**config.mk**
```make
export PLATFORM = asap7
export DESIGN_NAME = apb_reg_slave_flat
export DESIGN_NICKNAME = d
export VERILOG_FILES = /design/src/rtl/apb_reg_slave_if.sv /design/src/rtl/apb_reg_slave.sv /design/src/flat_wrapper.sv
export SDC_FILE = /design/constraint.sdc
export NUM_CORES = 1
export LEC_CHECK = 0
export ABC_AREA = 1
export BUFFER_PORTS_ARGS = -buffer_cell BUFx2_ASAP7_75t_R
export CORE_MARGIN = 2.5
export CORE_UTILIZATION = 50
export CORNER = BC
export DETAILED_ROUTE_END_ITERATION = 8
export GPL_TIMING_DRIVEN = 0
export PLACE_DENSITY = 0.75
export SYNTH_ARGS = -nofsm -noshare
export SYNTH_HDL_FRONTEND = slang
export SYNTH_SLANG_ARGS = --single-unit
```
**constraint.sdc**
```tcl
# times in ps, capacitances in fF
create_clock -name pclock -period 260 [get_ports pclock]
set_clock_uncertainty 5 [all_clocks]
set_input_delay 26 -clock pclock [delete_from_list [all_inputs] [get_ports pclock]]
set_output_delay 26 -clock pclock [all_outputs]
set_load 1 [all_outputs]
```
**src/rtl/apb_reg_slave_if.sv**
```systemverilog
// APB bus bundle between a master and apb_reg_slave.
// Handshake: a transfer completes on the rising edge where psel, penable and pready are all 1.
interface apb_reg_slave_if #(
  parameter int ADDR_W = 4,
  parameter int DATA_W = 8
);
  logic              psel;
  logic              penable;
  logic              pwrite;
  logic [ADDR_W-1:0] paddr;
  logic [DATA_W-1:0] pwdata;
  logic [DATA_W-1:0] prdata;
  logic              pready;
  logic              pslverr;

  modport master (
    output psel, penable, pwrite, paddr, pwdata,
    input  prdata, pready, pslverr
  );

  modport slave (
    input  psel, penable, pwrite, paddr, pwdata,
    output prdata, pready, pslverr
  );
endinterface

```
**src/rtl/apb_reg_slave.sv**
```systemverilog
// APB slave with NUM_REGS read/write registers, one read-only status word at index NUM_REGS,
// configurable wait states and a one-cycle write strobe per register.
module apb_reg_slave #(
  parameter int ADDR_W      = 4,
  parameter int DATA_W      = 8,
  parameter int NUM_REGS    = 4,
  parameter int WAIT_STATES = 0
) (
  input  logic                         pclock,
  input  logic                         rst,
  apb_reg_slave_if.slave               apb,
  input  logic [DATA_W-1:0]            status_in,
  output logic [NUM_REGS*DATA_W-1:0]   reg_out,
  output logic [NUM_REGS-1:0]          wr_pulse,
  output logic                         dbg_state_o,
  output logic [3:0]                   dbg_wait_cnt_o
);

  typedef enum logic {
    ST_IDLE   = 1'b0,
    ST_ACCESS = 1'b1
  } state_e;

  localparam logic [ADDR_W-1:0] STATUS_IDX    = ADDR_W'(NUM_REGS);
  localparam logic [3:0]        WAIT_CNT_INIT = 4'(WAIT_STATES);

  state_e              state_q, state_d;
  logic [3:0]          wait_cnt_q, wait_cnt_d;
  logic [DATA_W-1:0]   regs_q [NUM_REGS];
  logic [NUM_REGS-1:0] wr_pulse_q, wr_pulse_d;

  logic                is_reg, is_status, is_unmapped;
  logic                pready_c, pslverr_c, commit;
  logic [DATA_W-1:0]   rd_data;

  assign is_reg      = (apb.paddr < STATUS_IDX);
  assign is_status   = (apb.paddr == STATUS_IDX);
  assign is_unmapped = (apb.paddr > STATUS_IDX);

  always_comb begin
    state_d    = state_q;
    wait_cnt_d = wait_cnt_q;
    pready_c   = 1'b0;
    unique case (state_q)
      ST_IDLE: begin
        // psel with penable already high in IDLE is a protocol error and is ignored
        if (apb.psel && !apb.penable) begin
          state_d    = ST_ACCESS;
          wait_cnt_d = WAIT_CNT_INIT;
        end
      end
      ST_ACCESS: begin
        if (!apb.psel) begin
          state_d    = ST_IDLE;
          wait_cnt_d = 4'd0;
        end else if (wait_cnt_q != 4'd0) begin
          wait_cnt_d = wait_cnt_q - 4'd1;
        end else if (apb.penable) begin
          pready_c = 1'b1;
          state_d  = ST_IDLE;
        end
      end
      default: begin
        state_d    = ST_IDLE;
        wait_cnt_d = 4'd0;
      end
    endcase
  end

  assign pslverr_c = pready_c && (is_unmapped || (apb.pwrite && is_status));
  assign commit    = pready_c && apb.pwrite && !pslverr_c && is_reg;

  always_comb begin
    wr_pulse_d = '0;
    for (int i = 0; i < NUM_REGS; i++) begin
      wr_pulse_d[i] = commit && (apb.paddr == ADDR_W'(i));
    end
  end

  always_comb begin
    rd_data = '0;
    for (int i = 0; i < NUM_REGS; i++) begin
      if (apb.paddr == ADDR_W'(i)) rd_data = regs_q[i];
    end
    if (is_status) rd_data = status_in;
  end

  always_ff @(posedge pclock or negedge rst) begin
    if (!rst) begin
      state_q    <= ST_IDLE;
      wait_cnt_q <= 4'd0;
      wr_pulse_q <= '0;
    end else begin
      state_q    <= state_d;
      wait_cnt_q <= wait_cnt_d;
      wr_pulse_q <= wr_pulse_d;
    end
  end

  // The one-hot strobe doubles as the per-register write enable at the commit edge
  always_ff @(posedge pclock or negedge rst) begin
    if (!rst) begin
      for (int i = 0; i < NUM_REGS; i++) regs_q[i] <= '0;
    end else begin
      for (int i = 0; i < NUM_REGS; i++) begin
        if (wr_pulse_d[i]) regs_q[i] <= apb.pwdata;
      end
    end
  end

  always_comb begin
    reg_out = '0;
    for (int i = 0; i < NUM_REGS; i++) reg_out[i*DATA_W +: DATA_W] = regs_q[i];
  end

  assign apb.pready     = pready_c;
  assign apb.pslverr    = pslverr_c;
  assign apb.prdata     = (pready_c && !apb.pwrite && !pslverr_c) ? rd_data : '0;
  assign wr_pulse       = wr_pulse_q;
  assign dbg_state_o    = state_q;
  assign dbg_wait_cnt_o = wait_cnt_q;

endmodule

```
**src/flat_wrapper.sv**
```systemverilog
// flat-port wrapper written by rule: the top's interface ports become plain ports
module apb_reg_slave_flat 
#(
  parameter int ADDR_W      = 4,
  parameter int DATA_W      = 8,
  parameter int NUM_REGS    = 4,
  parameter int WAIT_STATES = 0
)
  (pclock, rst, status_in, reg_out, wr_pulse, dbg_state_o, dbg_wait_cnt_o, apb_psel, apb_penable, apb_pwrite, apb_paddr, apb_pwdata, apb_prdata, apb_pready, apb_pslverr);
  apb_reg_slave_if #(.ADDR_W(ADDR_W), .DATA_W(DATA_W)) apb_i ();
  input  logic pclock;
  input  logic rst;
  input  logic [DATA_W-1:0] status_in;
  output logic [NUM_REGS*DATA_W-1:0] reg_out;
  output logic [NUM_REGS-1:0] wr_pulse;
  output logic dbg_state_o;
  output logic [3:0] dbg_wait_cnt_o;
  input wire logic [$bits(apb_i.psel)-1:0] apb_psel;
  input wire logic [$bits(apb_i.penable)-1:0] apb_penable;
  input wire logic [$bits(apb_i.pwrite)-1:0] apb_pwrite;
  input wire logic [$bits(apb_i.paddr)-1:0] apb_paddr;
  input wire logic [$bits(apb_i.pwdata)-1:0] apb_pwdata;
  output wire logic [$bits(apb_i.prdata)-1:0] apb_prdata;
  output wire logic [$bits(apb_i.pready)-1:0] apb_pready;
  output wire logic [$bits(apb_i.pslverr)-1:0] apb_pslverr;
  assign apb_i.psel = apb_psel;
  assign apb_i.penable = apb_penable;
  assign apb_i.pwrite = apb_pwrite;
  assign apb_i.paddr = apb_paddr;
  assign apb_i.pwdata = apb_pwdata;
  assign apb_prdata = apb_i.prdata;
  assign apb_pready = apb_i.pready;
  assign apb_pslverr = apb_i.pslverr;
  apb_reg_slave #(.ADDR_W(ADDR_W), .DATA_W(DATA_W), .NUM_REGS(NUM_REGS), .WAIT_STATES(WAIT_STATES)) u_core (.pclock(pclock), .rst(rst), .apb(apb_i), .status_in(status_in), .reg_out(reg_out), .wr_pulse(wr_pulse), .dbg_state_o(dbg_state_o), .dbg_wait_cnt_o(dbg_wait_cnt_o));
endmodule
```
**After elaboration in Yosys (flattened, before gate mapping)**

Index checks and enable logic that the tools add are counted.

- $add $sub $neg: 1
- $lt $le $gt $ge: 2
- Equal/unequal tests: 6
- Multiplexer cells: 19
- Bitwise logic cells: 1
- Reductions and logical operators: 19

Operators with widths:

| operator | number |
|---|---|
| two-way mux 8 bit | 6 |
| logical AND 1 bit | 12 |
| two-way mux 4 bit | 3 |
| == test 4 x 2 -> 1 bit (second input constant) | 2 |
| two-way mux 1 bit | 8 |
| one-hot mux 4 bit (2 select lines) | 1 |
| == test 4 x 1 -> 1 bit (second input constant) | 1 |
| == test 4 x 3 -> 1 bit (second input constant) | 1 |
| greater-than comparator 4 x 3 -> 1 bit (second input constant) | 1 |
| logical NOT 4 bit | 1 |
| < comparator 4 x 3 -> 1 bit (second input constant) | 1 |
| nonzero test 4 bit | 1 |
| subtractor 4 x 1 -> 4 bit (second input constant) | 1 |
| logical NOT 1 bit | 3 |
| != test 3 bit (second input constant) | 1 |
| != test 2 x 1 -> 1 bit (second input constant) | 1 |
| one-hot mux 1 bit (2 select lines) | 1 |
| AND reduction 2 bit | 1 |
| logical OR 1 bit | 1 |
| inverter 1 bit | 1 |

- Bits in registers: 41
- Bits of input ports: 25
- Output and inout bits: 51

**Depth between registers and ports, before layout**

Gate-level depths: netlist (run 1).

- Word-level depth: 9
- Mapped depth: 9
- Depth with buffers taken out: 7

**Least setup slack after synthesis (run 1)**

OpenSTA, ideal clock, no wires.

- Path kind: register -> output
- Start point: register u_core.wait_cnt_q[0], in the netlist u_core.dbg_wait_cnt_o[0]
- End point: output apb_prdata[0]
- Data arrival time: 162.9 ps
- Setup slack: 66.1 ps
- Stages on the path, launching flop included: 7
- Buffers on the path: 0
- Path through: DFFASRHQNx1 NAND2x2 NOR2x2 NAND3x2 INVx2 NAND3x1 NOR2x1

- Longest elaborated chain between the ends: 8

RTL lines:

| item | line | RTL |
|---|---|---|
| from (decl) | apb_reg_slave.sv:28 | `logic [3:0] wait_cnt_q, wait_cnt_d;` |
| from (signal assigned) | apb_reg_slave.sv:95 | `wait_cnt_q <= wait_cnt_d;` |
| nonzero test 4 bit * | apb_reg_slave.sv:56 | `end else if (wait_cnt_q != 4'd0) begin` |
| two-way mux 1 bit * | apb_reg_slave.sv:56 |  |
| two-way mux 1 bit * | apb_reg_slave.sv:53 | `if (!apb.psel) begin` |
| two-way mux 1 bit * | apb_reg_slave.sv:44 | `unique case (state_q)` |
| net apb_pready | flat_wrapper.sv:24 | `output wire logic [$bits(apb_i.pready)-1:0] apb_pready;` |
| logical AND 1 bit | apb_reg_slave.sv:70 | `assign pslverr_c = pready_c && (is_unmapped \|\| (apb.pwrite && is_status));` |
| logical NOT 1 bit | apb_reg_slave.sv:118 | `assign apb.prdata = (pready_c && !apb.pwrite && !pslverr_c) ? rd_data : '0;` |
| logical AND 1 bit * | apb_reg_slave.sv:118 |  |
| two-way mux 8 bit * | apb_reg_slave.sv:118 |  |
| to (decl) | flat_wrapper.sv:23 | `output wire logic [$bits(apb_i.prdata)-1:0] apb_prdata;` |

Mark *: on every way through the listed nets, which the timed path passes. The rest lies on a longest branch.

**Worst setup path in the final report (run 1)**

- Start point: register u_core.wait_cnt_q[3], in the netlist u_core.dbg_wait_cnt_o[3]
- End point: output apb_prdata[7]

- Longest elaborated chain between the ends: 8

RTL lines:

| item | line |
|---|---|
| nonzero test 4 bit * | apb_reg_slave.sv:56 |
| two-way mux 1 bit * | apb_reg_slave.sv:56 |
| two-way mux 1 bit * | apb_reg_slave.sv:53 |
| two-way mux 1 bit * | apb_reg_slave.sv:44 |
| logical AND 1 bit | apb_reg_slave.sv:70 |
| logical NOT 1 bit | apb_reg_slave.sv:118 |
| logical AND 1 bit * | apb_reg_slave.sv:118 |
| two-way mux 8 bit * | apb_reg_slave.sv:118 |

Mark *: on every way between the ends. The rest lies on a longest branch, timed or not.

==> results of run 1 <==
==> placed cells by master, fill, tap and decap left out, drive strengths merged <==
master / count
AO21: 13
BUF: 106
AND3: 2
OA21: 2
NOR3: 1
INV: 63
NAND2: 61
AOI21: 2
OAI21: 32
NOR2: 34
DFFASRHQN: 41
NAND3: 58
AND2: 5
TIEHI: 41
==> logic make-up (layout without fill, tap and decap cells) <==
kind of cell | Yosys count | in the layout | synth area share
other cells | 1 | 41 | 0.000951
flops | 41 | 41 | 0.338
compound gates | 49 | 49 | 0.115
buf+inv | 87 | 169 | 0.130
simple gates | 161 | 161 | 0.416
==> area by class of cell <==
type	instances	area [um^2]	share of cell area
Buffer	24	3.06	0.0546
Multi-Input combinational cell	210	24.4	0.436
Timing Repair Buffer	74	5.45	0.0972
Sequential cell	41	15.5	0.277
Inverter	63	2.92	0.0520
Tap cell	68	1.98	0.0354
Clock buffer	8	0.904	0.0161
Tie cell	41	1.79	0.0320
==> worst max path at each step <==
stage / from / end / slack, ps / depth (start not counted)
after global placement: u_core.dbg_wait_cnt_o[0]$_DFFE_PN0P_ / apb_prdata[2] / 44 / 7
after global routing: u_core.dbg_wait_cnt_o[3]$_DFFE_PN0P_ / apb_prdata[7] / 0.7 / 7
final: u_core.dbg_wait_cnt_o[3]$_DFFE_PN0P_ / apb_prdata[7] / 13 / 7
after floorplan: u_core.dbg_wait_cnt_o[0]$_DFFE_PN0P_ / apb_prdata[0] / 66 / 6
after CTS: u_core.dbg_wait_cnt_o[2]$_DFFE_PN0P_ / apb_prdata[7] / 3 / 7
after detailed placement: u_core.dbg_wait_cnt_o[0]$_DFFE_PN0P_ / apb_prdata[7] / 42 / 7
==> flip-flops by register name (all words and copies together), names as in the netlist <==
signal,count
u_core.dbg_wait_cnt_o,4
u_core.dbg_state_o,1
u_core.reg_out,32
u_core.wr_pulse,4
==> where the power goes <==
part	total (mW)	switching (mW)	internal (mW)
combinational	0.169	0.109	0.0606
sequential	0.170	0.00772	0.162
clock	0.162	0.0791	0.0829
==> per-stage QoR <==
step	util	instances	setup WS, ps
2_1_floorplan	-	379	66.1
6_report	0.643	529	12.8
3_3_place_gp	0.626	514	44.4
5_1_grt	0.643	529	0.652
4_1_cts	0.640	526	2.66
3_5_place_dp	0.626	514	41.7
==> layer usage <==
metal	wire (um)	vias up	GRT usage
M7	0	-	0
M1	-	1237	-
M6	0	0	0
M3	531	204	0.124
M4	148	49	0.0339
M2	334	1745	0.117
M5	56	0	0.0194
==> what timing repair did <==
action                                  in CTS  in global routing
endpoints found under the setup margin       8                  8
setup buffers                                2                  2
pin swaps                                    0                  0
hold buffers                                 2                  1
hold endpoints to repair                     2                  2
gates resized for setup                      0                  1
==> qor.csv, run 1 <==
stage;metric;value;unit
clock_network;cts_tree;done;
setup_path;cp_top_family;simple AND/OR/NAND/NOR gates;
timing;max_slew_margin;0.527;
layout;area_growth;22.0;%
clock_network;cts_htree_levels;2;
global_routing;grt_usage;0.0605;
pwr;p_leak;30.9;nW
route;vias_per_cell;6.12;
clock_network;clk_pin_slew;28;ps
route;antenna_left;0;
route;drt_first_pass_iters;3;
synthesis;synth_common_cells;NAND2x1 (58), INVx1 (56), NAND3x1 (56);
timing;max_slew.worst_pin.slew;151;ps
timing;rsz0062_at_grt;false;
synthesis;avgSynthCellArea;0.136;um^2
synthesis;syn_area;46.0;um^2
run_status;status;finished clean;
clock_network;max-clock-path-buffers;2;
synthesis;synth.area.top_cells;DFFASRHQNx1 (34%), NAND3x1 (20%), NAND2x1 (11%);
min_path;hold_path_class;in -> async;
route;wl;1.07;mm
timing;drv_slew;0;
setup_path;cpPeakStageDelay;57;ps
global_routing;grt_max_degree;42;
timing;period_share;0.951;
job;drv_cap;0;
pwr;power_density;8930;nW/um^2
setup_path;worstPathRequired;229;ps
synthesis;synth_most_common_cell;NAND2x1;
timing;setup_violations;0;
synthesis;ys_seq_elements;41;
timing;setup_tns;0;ps
clock_network;cts-root-buf;BUFx2;
placement;finalWeightedCongestion;0.548;
floorplanning;dieArea;213;um^2
synthesis;yosys.area.top_type;DFFASRHQNx1;
layout;fin_area;56.1;um^2
route;dr_total_vias;3235;
layout;layout-drive-gt1-share;0.280;
route;drc;0;
setup_path;arrival;216;ps
clock_network;worstSkewPairLatency;40;ps
setup_path;crit_path_max_fanout;9;
synthesis;yosysSeqAreaShare;0.338;
setup_path;crit_chain;NAND2x2, NOR2x2, NAND3x2, INVx3, NAND3x1, NOR2x1, BUFx2;
global_routing;grt_pass1_wl;1.61;mm
floorplanning;start_util;0.527;
floorplanning;rows;34;
placement;placed_area;54.6;um^2
placement;numPortBuffers;67;
timing;period_needed;247;ps
layout;nets;485;
timing;hold_ws;0.397;ps
setup_path;ff2ff_path_depth;6;
pwr;worst_ir_drop_vdd;4.01;mV
floorplanning;die_h;14.6;um
floorplanning;coreArea;87.2;um^2
setup_path;r2r-start;u_core.dbg_wait_cnt_o[3]$_DFFE_PN0P_;
setup_path;r2r-end;u_core.reg_out[13]$_DFFE_PN0P_;
pwr;total_power;0.501;mW
synthesis;netlist-cell-type-count;24;
synthesis;syn_inst;339;
placement;dpl.hpwl;850;um
synthesis;yosys_warnings;1;
timing;max_freq;4050;MHz
global_routing;overflow;0;
layout;diodes;0;
clock_network;cts_buffers;5;
setup_path;criticalPathCategory;reg -> out;
floorplanning;die_width;14.6;um
synthesis;ys_async_sr_fraction;1.00;
synthesis;synth_top_cell_area_share;0.338;
clock_network;cts.sinks;41;
timing;hold_viol;0;
setup_path;endpoint_kind;output pin;
route;drt_first_iter_violations;57;
setup_path;crit_slowest_cell;DFFASRHQNx1;
synthesis;ys.flop_type;DFFASRHQNx1;
layout;fillCellCount;515;
setup_path;start_kind;register;
route;avgRoutedWirePerCell;2.02;um
setup_path;path_buf_inv;2;
floorplanning;ios;76;
setup_path;r2r_slack;64;ps
global_routing;grt_pass1_vias;2985;
(Power assumes the default switching activity.)
==> inputs of run 2 (changes only) <==
--- a/config.mk
+++ b/config.mk
@@ -6,7 +6,7 @@
 export NUM_CORES = 1
 export LEC_CHECK = 0
 export ABC_AREA = 1
-export BUFFER_PORTS_ARGS = -buffer_cell BUFx2_ASAP7_75t_R
+export BUFFER_PORTS_ARGS = -buffer_cell BUFx3_ASAP7_75t_R
 export CORE_MARGIN = 2.5
 export CORE_UTILIZATION = 50
 export CORNER = BC
==> qor.csv, run 2 (synthesis gave the netlist of run 1 again) <==
stage;metric;value;unit;change
timing;rsz0062_at_grt;false;;
floorplanning;start_util;0.527;;unchanged
route;avgRoutedWirePerCell;2.02;um;-0.29%
global_routing;grt_pass1_vias;3172;;+6.3%
timing;drv_slew;0;;unchanged
clock_network;cts.sinks;41;;unchanged
global_routing;grt_max_degree;42;;unchanged
global_routing;use_m2;0.117;;about the same
min_path;hold_path_class;in -> reg;;
layout;nets;493;;+1.6%
setup_path;crit_chain;NAND2x2, NOR2x2, NAND3x2, INVx3, NAND3x1, NOR2x1, BUFx3;;
route;drc;0;;unchanged
setup_path;arrival;214;ps;-2 ps
pwr;worst_ir_drop_vdd;2.71;mV;-32%
clock_network;worstSkewPairLatency;40;ps;about the same
timing;period_needed;245;ps;-1.76 ps
pwr;total_power;0.481;mW;-3.9%
placement;pre_cts_ws;42.1;ps;+0.346 ps
setup_path;endpoint_kind;output pin;;
route;drt_first_pass_iters;4;;+1
job;drv_cap;0;;unchanged
timing;max_freq;4070;MHz;+0.72%
setup_path;r2r-start;u_core.dbg_state_o$_DFF_PN0_;;
min_path;worstHoldStart;apb_pwdata[2];;
timing;period_share;0.944;;-0.00676
placement;numPortBuffers;67;;unchanged
route;antenna_left;0;;unchanged
setup_path;cp_top_family;simple AND/OR/NAND/NOR gates;;
setup_path;start_kind;register;;
layout;diodes;0;;unchanged
global_routing;use_m4;0.0347;;+0.000742
layout;largest_register_ffs;32;;unchanged
floorplanning;rows;34;;unchanged
timing;worst_slack;14.6;ps;+1.76 ps
route;drt_first_iter_violations;42;;-26%
run_status;status;finished clean;;
global_routing;grt_pass1_wl;1.66;mm;+3.5%
setup_path;crit_slowest_cell;DFFASRHQNx1;;
setup_path;criticalPathCategory;reg -> out;;
setup_path;cpPeakStageDelay;53;ps;-4 ps
floorplanning;die_h;14.6;um;unchanged
min_path;holdPathStages;3;;
route;dr_total_vias;3219;;-0.49%
clock_network;cts_tree;done;;
setup_path;ff2ff_path_depth;7;;+1
setup_path;r2r_slack;68;ps;+4 ps
timing;hold_ws;2.52;ps;+2.12 ps
global_routing;grt-busiest-layer;M3;;
global_routing;grt_usage;0.0623;;+0.00173
layout;layout_common_cells;BUFx3 (73), NAND2x1 (58), INVx1 (56), NAND3x1 (56);;
route;vias_per_cell;5.99;;-2.0%
layout;final_cells;537;;+1.5%
setup_path;r2r-end;u_core.reg_out[25]$_DFFE_PN0P_;;
floorplanning;ios;76;;unchanged
setup_path;path_buf_inv;2;;unchanged
timing;max_slew.worst_pin.slew;114;ps;-37.4 ps
pwr;power_density;8380;nW/um^2;-6.2%
floorplanning;die_width;14.6;um;unchanged
placement;dpl.hpwl;859;um;+0.98%
setup_path;worstPathRequired;229;ps;about the same
setup_path;crit_path_max_fanout;9;;unchanged
placement;finalWeightedCongestion;0.547;;about the same
floorplanning;coreArea;87.2;um^2;unchanged
clock_network;cts-root-buf;BUFx2;;
layout;area_growth;24.9;%;
floorplanning;dieArea;213;um^2;unchanged
timing;setup_violations;0;;unchanged
min_path;whs_endpoint;u_core.reg_out[10]$_DFFE_PN0P_;;
setup_path;worstSetupStartpoint;u_core.dbg_wait_cnt_o[1]$_DFFE_PN0P_;;
route;wl;1.08;mm;+1.2%
layout;fillCellCount;503;;-2.3%
clock_network;cts_buffers;5;;unchanged
clock_network;max-clock-path-buffers;2;;unchanged
clock_network;cts_htree_levels;2;;unchanged
clock_network;clk_pin_slew;32;ps;+5 ps
pwr;p_leak;33.0;nW;+6.9%
global_routing;grtUsagem3;0.129;;+0.00479
global_routing;overflow;0;;unchanged
timing;setup_tns;0;ps;unchanged
layout;final_common_cell;BUFx3;;
timing;max_slew_margin;0.644;;+0.117
layout;layout-drive-gt1-share;0.292;;+0.0123
timing;hold_viol;0;;unchanged
placement;dp_cells;514;;unchanged
==> run 2: cell count changes in the layout (fill, tap and decap cells not counted) <==
cell	change
BUFx8	+1
BUFx3	+67
INVx3	+1
BUFx12	-2
INVx4	+1
BUFx2	-60
==> run 2: layer usage <==
layer / vias up / wire length, um
M6: 0 / 0
M5: 0 / 67
M1: 1252 / -
M7: - / 0
M2: 1727 / 355
M3: 186 / 533
M4: 54 / 127
==> run 2: how the worst max path moves through the flow <==
stage | to | slack [ps] | depth (start not counted)
3_3_place_gp | apb_prdata[2] | 45 | 7
5_1_grt | apb_prdata[7] | 3 | 7
3_5_place_dp | apb_prdata[7] | 42 | 7
2_1_floorplan | apb_prdata[0] | 66 | 6
4_1_cts | apb_prdata[7] | 1 | 7
6_report | apb_prdata[7] | 15 | 7
==> run 2: repair_timing <==
| action | CTS | global route |
|---|---|---|
| hold buffers | 6 | 5 |
| setup buffers | 2 | 2 |
| gates cloned | 0 | 0 |
| resized for setup | 0 | 1 |
| endpoints found under the setup margin | 8 | 8 |
| endpoints found under the hold margin | 47 | 15 |
==> run 2: through the flow <==
step	util	instance area, um^2
after global routing	0.658	57.4
after CTS	0.652	56.9
after floorplan	-	47.7
final	0.658	57.4
after global placement	0.637	55.6
after detailed placement	0.637	55.6
==> run 2: tightest hold or removal path, stage by stage <==
cell and delay (ps):
BUFx2 17, NAND3x1 14, NAND2x1 6
==> run 2: final cells by class <==
| cell class | count | area [um^2] | share of cell area |
|---|---|---|---|
| inverter | 63 | 2.92 | 0.0508 |
| tie | 41 | 1.79 | 0.0312 |
| timing repair buffer | 82 | 7.01 | 0.122 |
| tap | 68 | 1.98 | 0.0345 |
| buffer | 24 | 3.06 | 0.0533 |
| multi-input combinational | 210 | 24.4 | 0.425 |
| clock inverter | 2 | 0.160 | 0.00279 |
| sequential | 41 | 15.5 | 0.271 |
| clock buffer | 6 | 0.539 | 0.00939 |
==> run 2: power by group <==
| part | internal [mW] | switching (mW) | total [mW] |
|---|---|---|---|
| Combinational | 0.0697 | 0.110 | 0.179 |
| Clock | 0.0482 | 0.0841 | 0.132 |
| Sequential | 0.162 | 0.00769 | 0.170 |
==> inputs of run 3 (changes only) <==
--- a/config.mk
+++ b/config.mk
@@ -11,7 +11,6 @@
 export CORE_UTILIZATION = 50
 export CORNER = BC
 export DETAILED_ROUTE_END_ITERATION = 8
-export GPL_TIMING_DRIVEN = 0
 export PLACE_DENSITY = 0.75
 export SYNTH_ARGS = -nofsm -noshare
 export SYNTH_HDL_FRONTEND = slang
==> qor.csv, run 3 (synthesis gave the netlist of run 1 again) <==
stage;metric;value;unit;change
route;wl_m4;127;um;unchanged
setup_path;crit_path_max_fanout;9;;unchanged
layout;fillCellCount;506;;+0.60%
floorplanning;die_h;14.6;um;unchanged
timing;max_slew_margin;0.672;;+0.0277
layout;postLayoutCoreUtil;0.637;;-0.0219
pwr;total_power;0.470;mW;-2.3%
global_routing;overflow;0;;unchanged
route;wl_m2;329;um;-7.3%
route;wl_m3;505;um;-5.3%
timing;period_needed;244;ps;-1.66 ps
route;wl;1.02;mm;-6.2%
timing;drv_slew;0;;unchanged
layout;layout-drive-gt1-share;0.272;;-0.0202
global_routing;grt_pass1_wl;1.61;mm;-3.5%
min_path;hold_path_class;in -> async;;
floorplanning;start_util;0.527;;unchanged
layout;nets;482;;-2.2%
clock_network;max-clock-path-buffers;2;;unchanged
clock_network;cts.sinks;41;;unchanged
route;vias_per_cell;6.02;;+0.41%
route;highest_layer;M5;;
global_routing;grt_max_degree;42;;unchanged
setup_path;r2r_slack;53;ps;-15 ps
layout;area_growth;20.8;%;
setup_path;worstPathRequired;229;ps;about the same
layout;diodes;0;;unchanged
clock_network;cts_htree_levels;2;;unchanged
floorplanning;die_width;14.6;um;unchanged
route;drc;0;;unchanged
layout;final_common_cell;BUFx3;;
floorplanning;coreArea;87.2;um^2;unchanged
timing;setup_violations;0;;unchanged
placement;placed_area;53.8;um^2;-3.3%
route;avgRoutedWirePerCell;1.94;um;-3.9%
layout;fin_area;55.5;um^2;-3.3%
clock_network;cts_buffers;5;;unchanged
global_routing;grt_pass1_vias;3002;;-5.4%
floorplanning;ios;76;;unchanged
timing;period_share;0.938;;-0.00637
timing;rsz0062_at_grt;false;;
setup_path;endpoint_kind;output pin;;
setup_path;criticalPathCategory;reg -> out;;
pwr;p_leak;30.5;nW;-7.7%
setup_path;start_kind;register;;
job;drv_cap;0;;unchanged
floorplanning;dieArea;213;um^2;unchanged
setup_path;path_buf_inv;2;;unchanged
timing;max_freq;4100;MHz;+0.68%
clock_network;cts_tree;done;;
timing;hold_viol;0;;unchanged
placement;finalWeightedCongestion;0.529;;-3.3%
route;drt_first_pass_iters;4;;unchanged
pwr;worst_ir_drop_vdd;2.51;mV;-7.5%
placement;numPortBuffers;75;;+12%
run_status;status;finished clean;;
setup_path;ff2ff_path_depth;6;;-1
clock_network;worstSkewPairLatency;40;ps;about the same
setup_path;crit_chain;NAND2x2, NOR2x2, NAND3x2, INVx3, NAND3x1, NOR2x1, BUFx3;;
setup_path;r2r-end;u_core.reg_out[30]$_DFFE_PN0P_;;
route;antenna_left;0;;unchanged
floorplanning;rows;34;;unchanged
setup_path;cp_top_family;simple AND/OR/NAND/NOR gates;;
clock_network;clk_pin_slew;26;ps;-6 ps
clock_network;cts-root-buf;BUFx2;;
global_routing;grt_usage;0.0594;;-0.00289
route;drt_first_iter_violations;76;;+81%
setup_path;arrival;213;ps;-2 ps
setup_path;r2r-start;u_core.dbg_wait_cnt_o[2]$_DFFE_PN0P_;;
timing;max_slew.worst_pin.slew;105;ps;-8.87 ps
route;dr_total_vias;3154;;-2.0%
setup_path;crit_slowest_cell;DFFASRHQNx1;;
placement;dpl.hpwl;797;um;-7.2%
layout;layout_common_cells;BUFx3 (82), NAND2x1 (58), INVx1 (56), NAND3x1 (56);;
setup_path;cpPeakStageDelay;57;ps;+4 ps
timing;setup_tns;0;ps;unchanged
layout;largest_register_ffs;32;;unchanged
pwr;power_density;8470;nW/um^2;+1.1%
-- run 3: cell count changes in the layout (fill, tap and decap cells not counted), moves of 2 or more --
cell / change
BUFx4f: -2
BUFx6f: -4
BUFx12f: -4
BUFx3: +9
BUFx2: -10
-- run 3: power by group --
part / internal, mW / switching (mW)
clock network: 0.0522 / 0.0761
logic: 0.0652 / 0.107
registers: 0.162 / 0.00761
-- run 3: worst reg2reg max path, delay by kind of cell (launching register included) --
kind | cells | stage delay, ps
compound gates | 1 | 11
buf+inv | 1 | 36
flops | 1 | 57
simple gates | 4 | 85
-- run 3: worst max path at each step --
stage                     cells past startpoint                            startpoint  slack (ps)             to
after CTS                                     7  u_core.dbg_wait_cnt_o[2]$_DFFE_PN0P_           4  apb_prdata[1]
after global routing                          7  u_core.dbg_wait_cnt_o[1]$_DFFE_PN0P_           3  apb_prdata[1]
after detailed placement                      7  u_core.dbg_wait_cnt_o[0]$_DFFE_PN0P_          44  apb_prdata[0]
final                                         7  u_core.dbg_wait_cnt_o[2]$_DFFE_PN0P_          16  apb_prdata[1]
after floorplan                               6  u_core.dbg_wait_cnt_o[0]$_DFFE_PN0P_          66  apb_prdata[0]
after global placement                        7  u_core.dbg_wait_cnt_o[0]$_DFFE_PN0P_          45  apb_prdata[1]
-- run 3: per-stage QoR --
step,setup WS [ps],hold WS (ps),std cells
4_1_cts,4.19,0.706,521
3_5_place_dp,43.6,37.3,503
5_1_grt,3.37,1.53,524
2_1_floorplan,66.1,4.10,379
6_report,16.2,2.87,524
3_3_place_gp,45.5,38.5,503
-- run 3: cell type report --
type | instances | area [um^2] | share of cell area
inverters | 63 | 2.92 | 0.0525
tie cells | 41 | 1.79 | 0.0323
flip-flops and latches | 41 | 15.5 | 0.280
repair buffers | 95 | 8.27 | 0.149
well taps | 68 | 1.98 | 0.0357
clock buffers | 6 | 0.598 | 0.0108
multi-input cells | 210 | 24.4 | 0.440
-- run 3: timing repair --
item                                    in CTS  in global routing
hold endpoints to repair                    70                  1
gates cloned                                 0                  0
endpoints found under the setup margin       8                  8
resized for setup                            0                  1
hold buffers                                10                  1
setup buffers                                2                  2
-- run 3: routing by layer --
layer	up-vias	track usage
M7	-	0
M3	192	0.124
M4	51	0.0315
M1	1228	-
M6	0	0
M5	0	0.0177
M2	1683	0.116
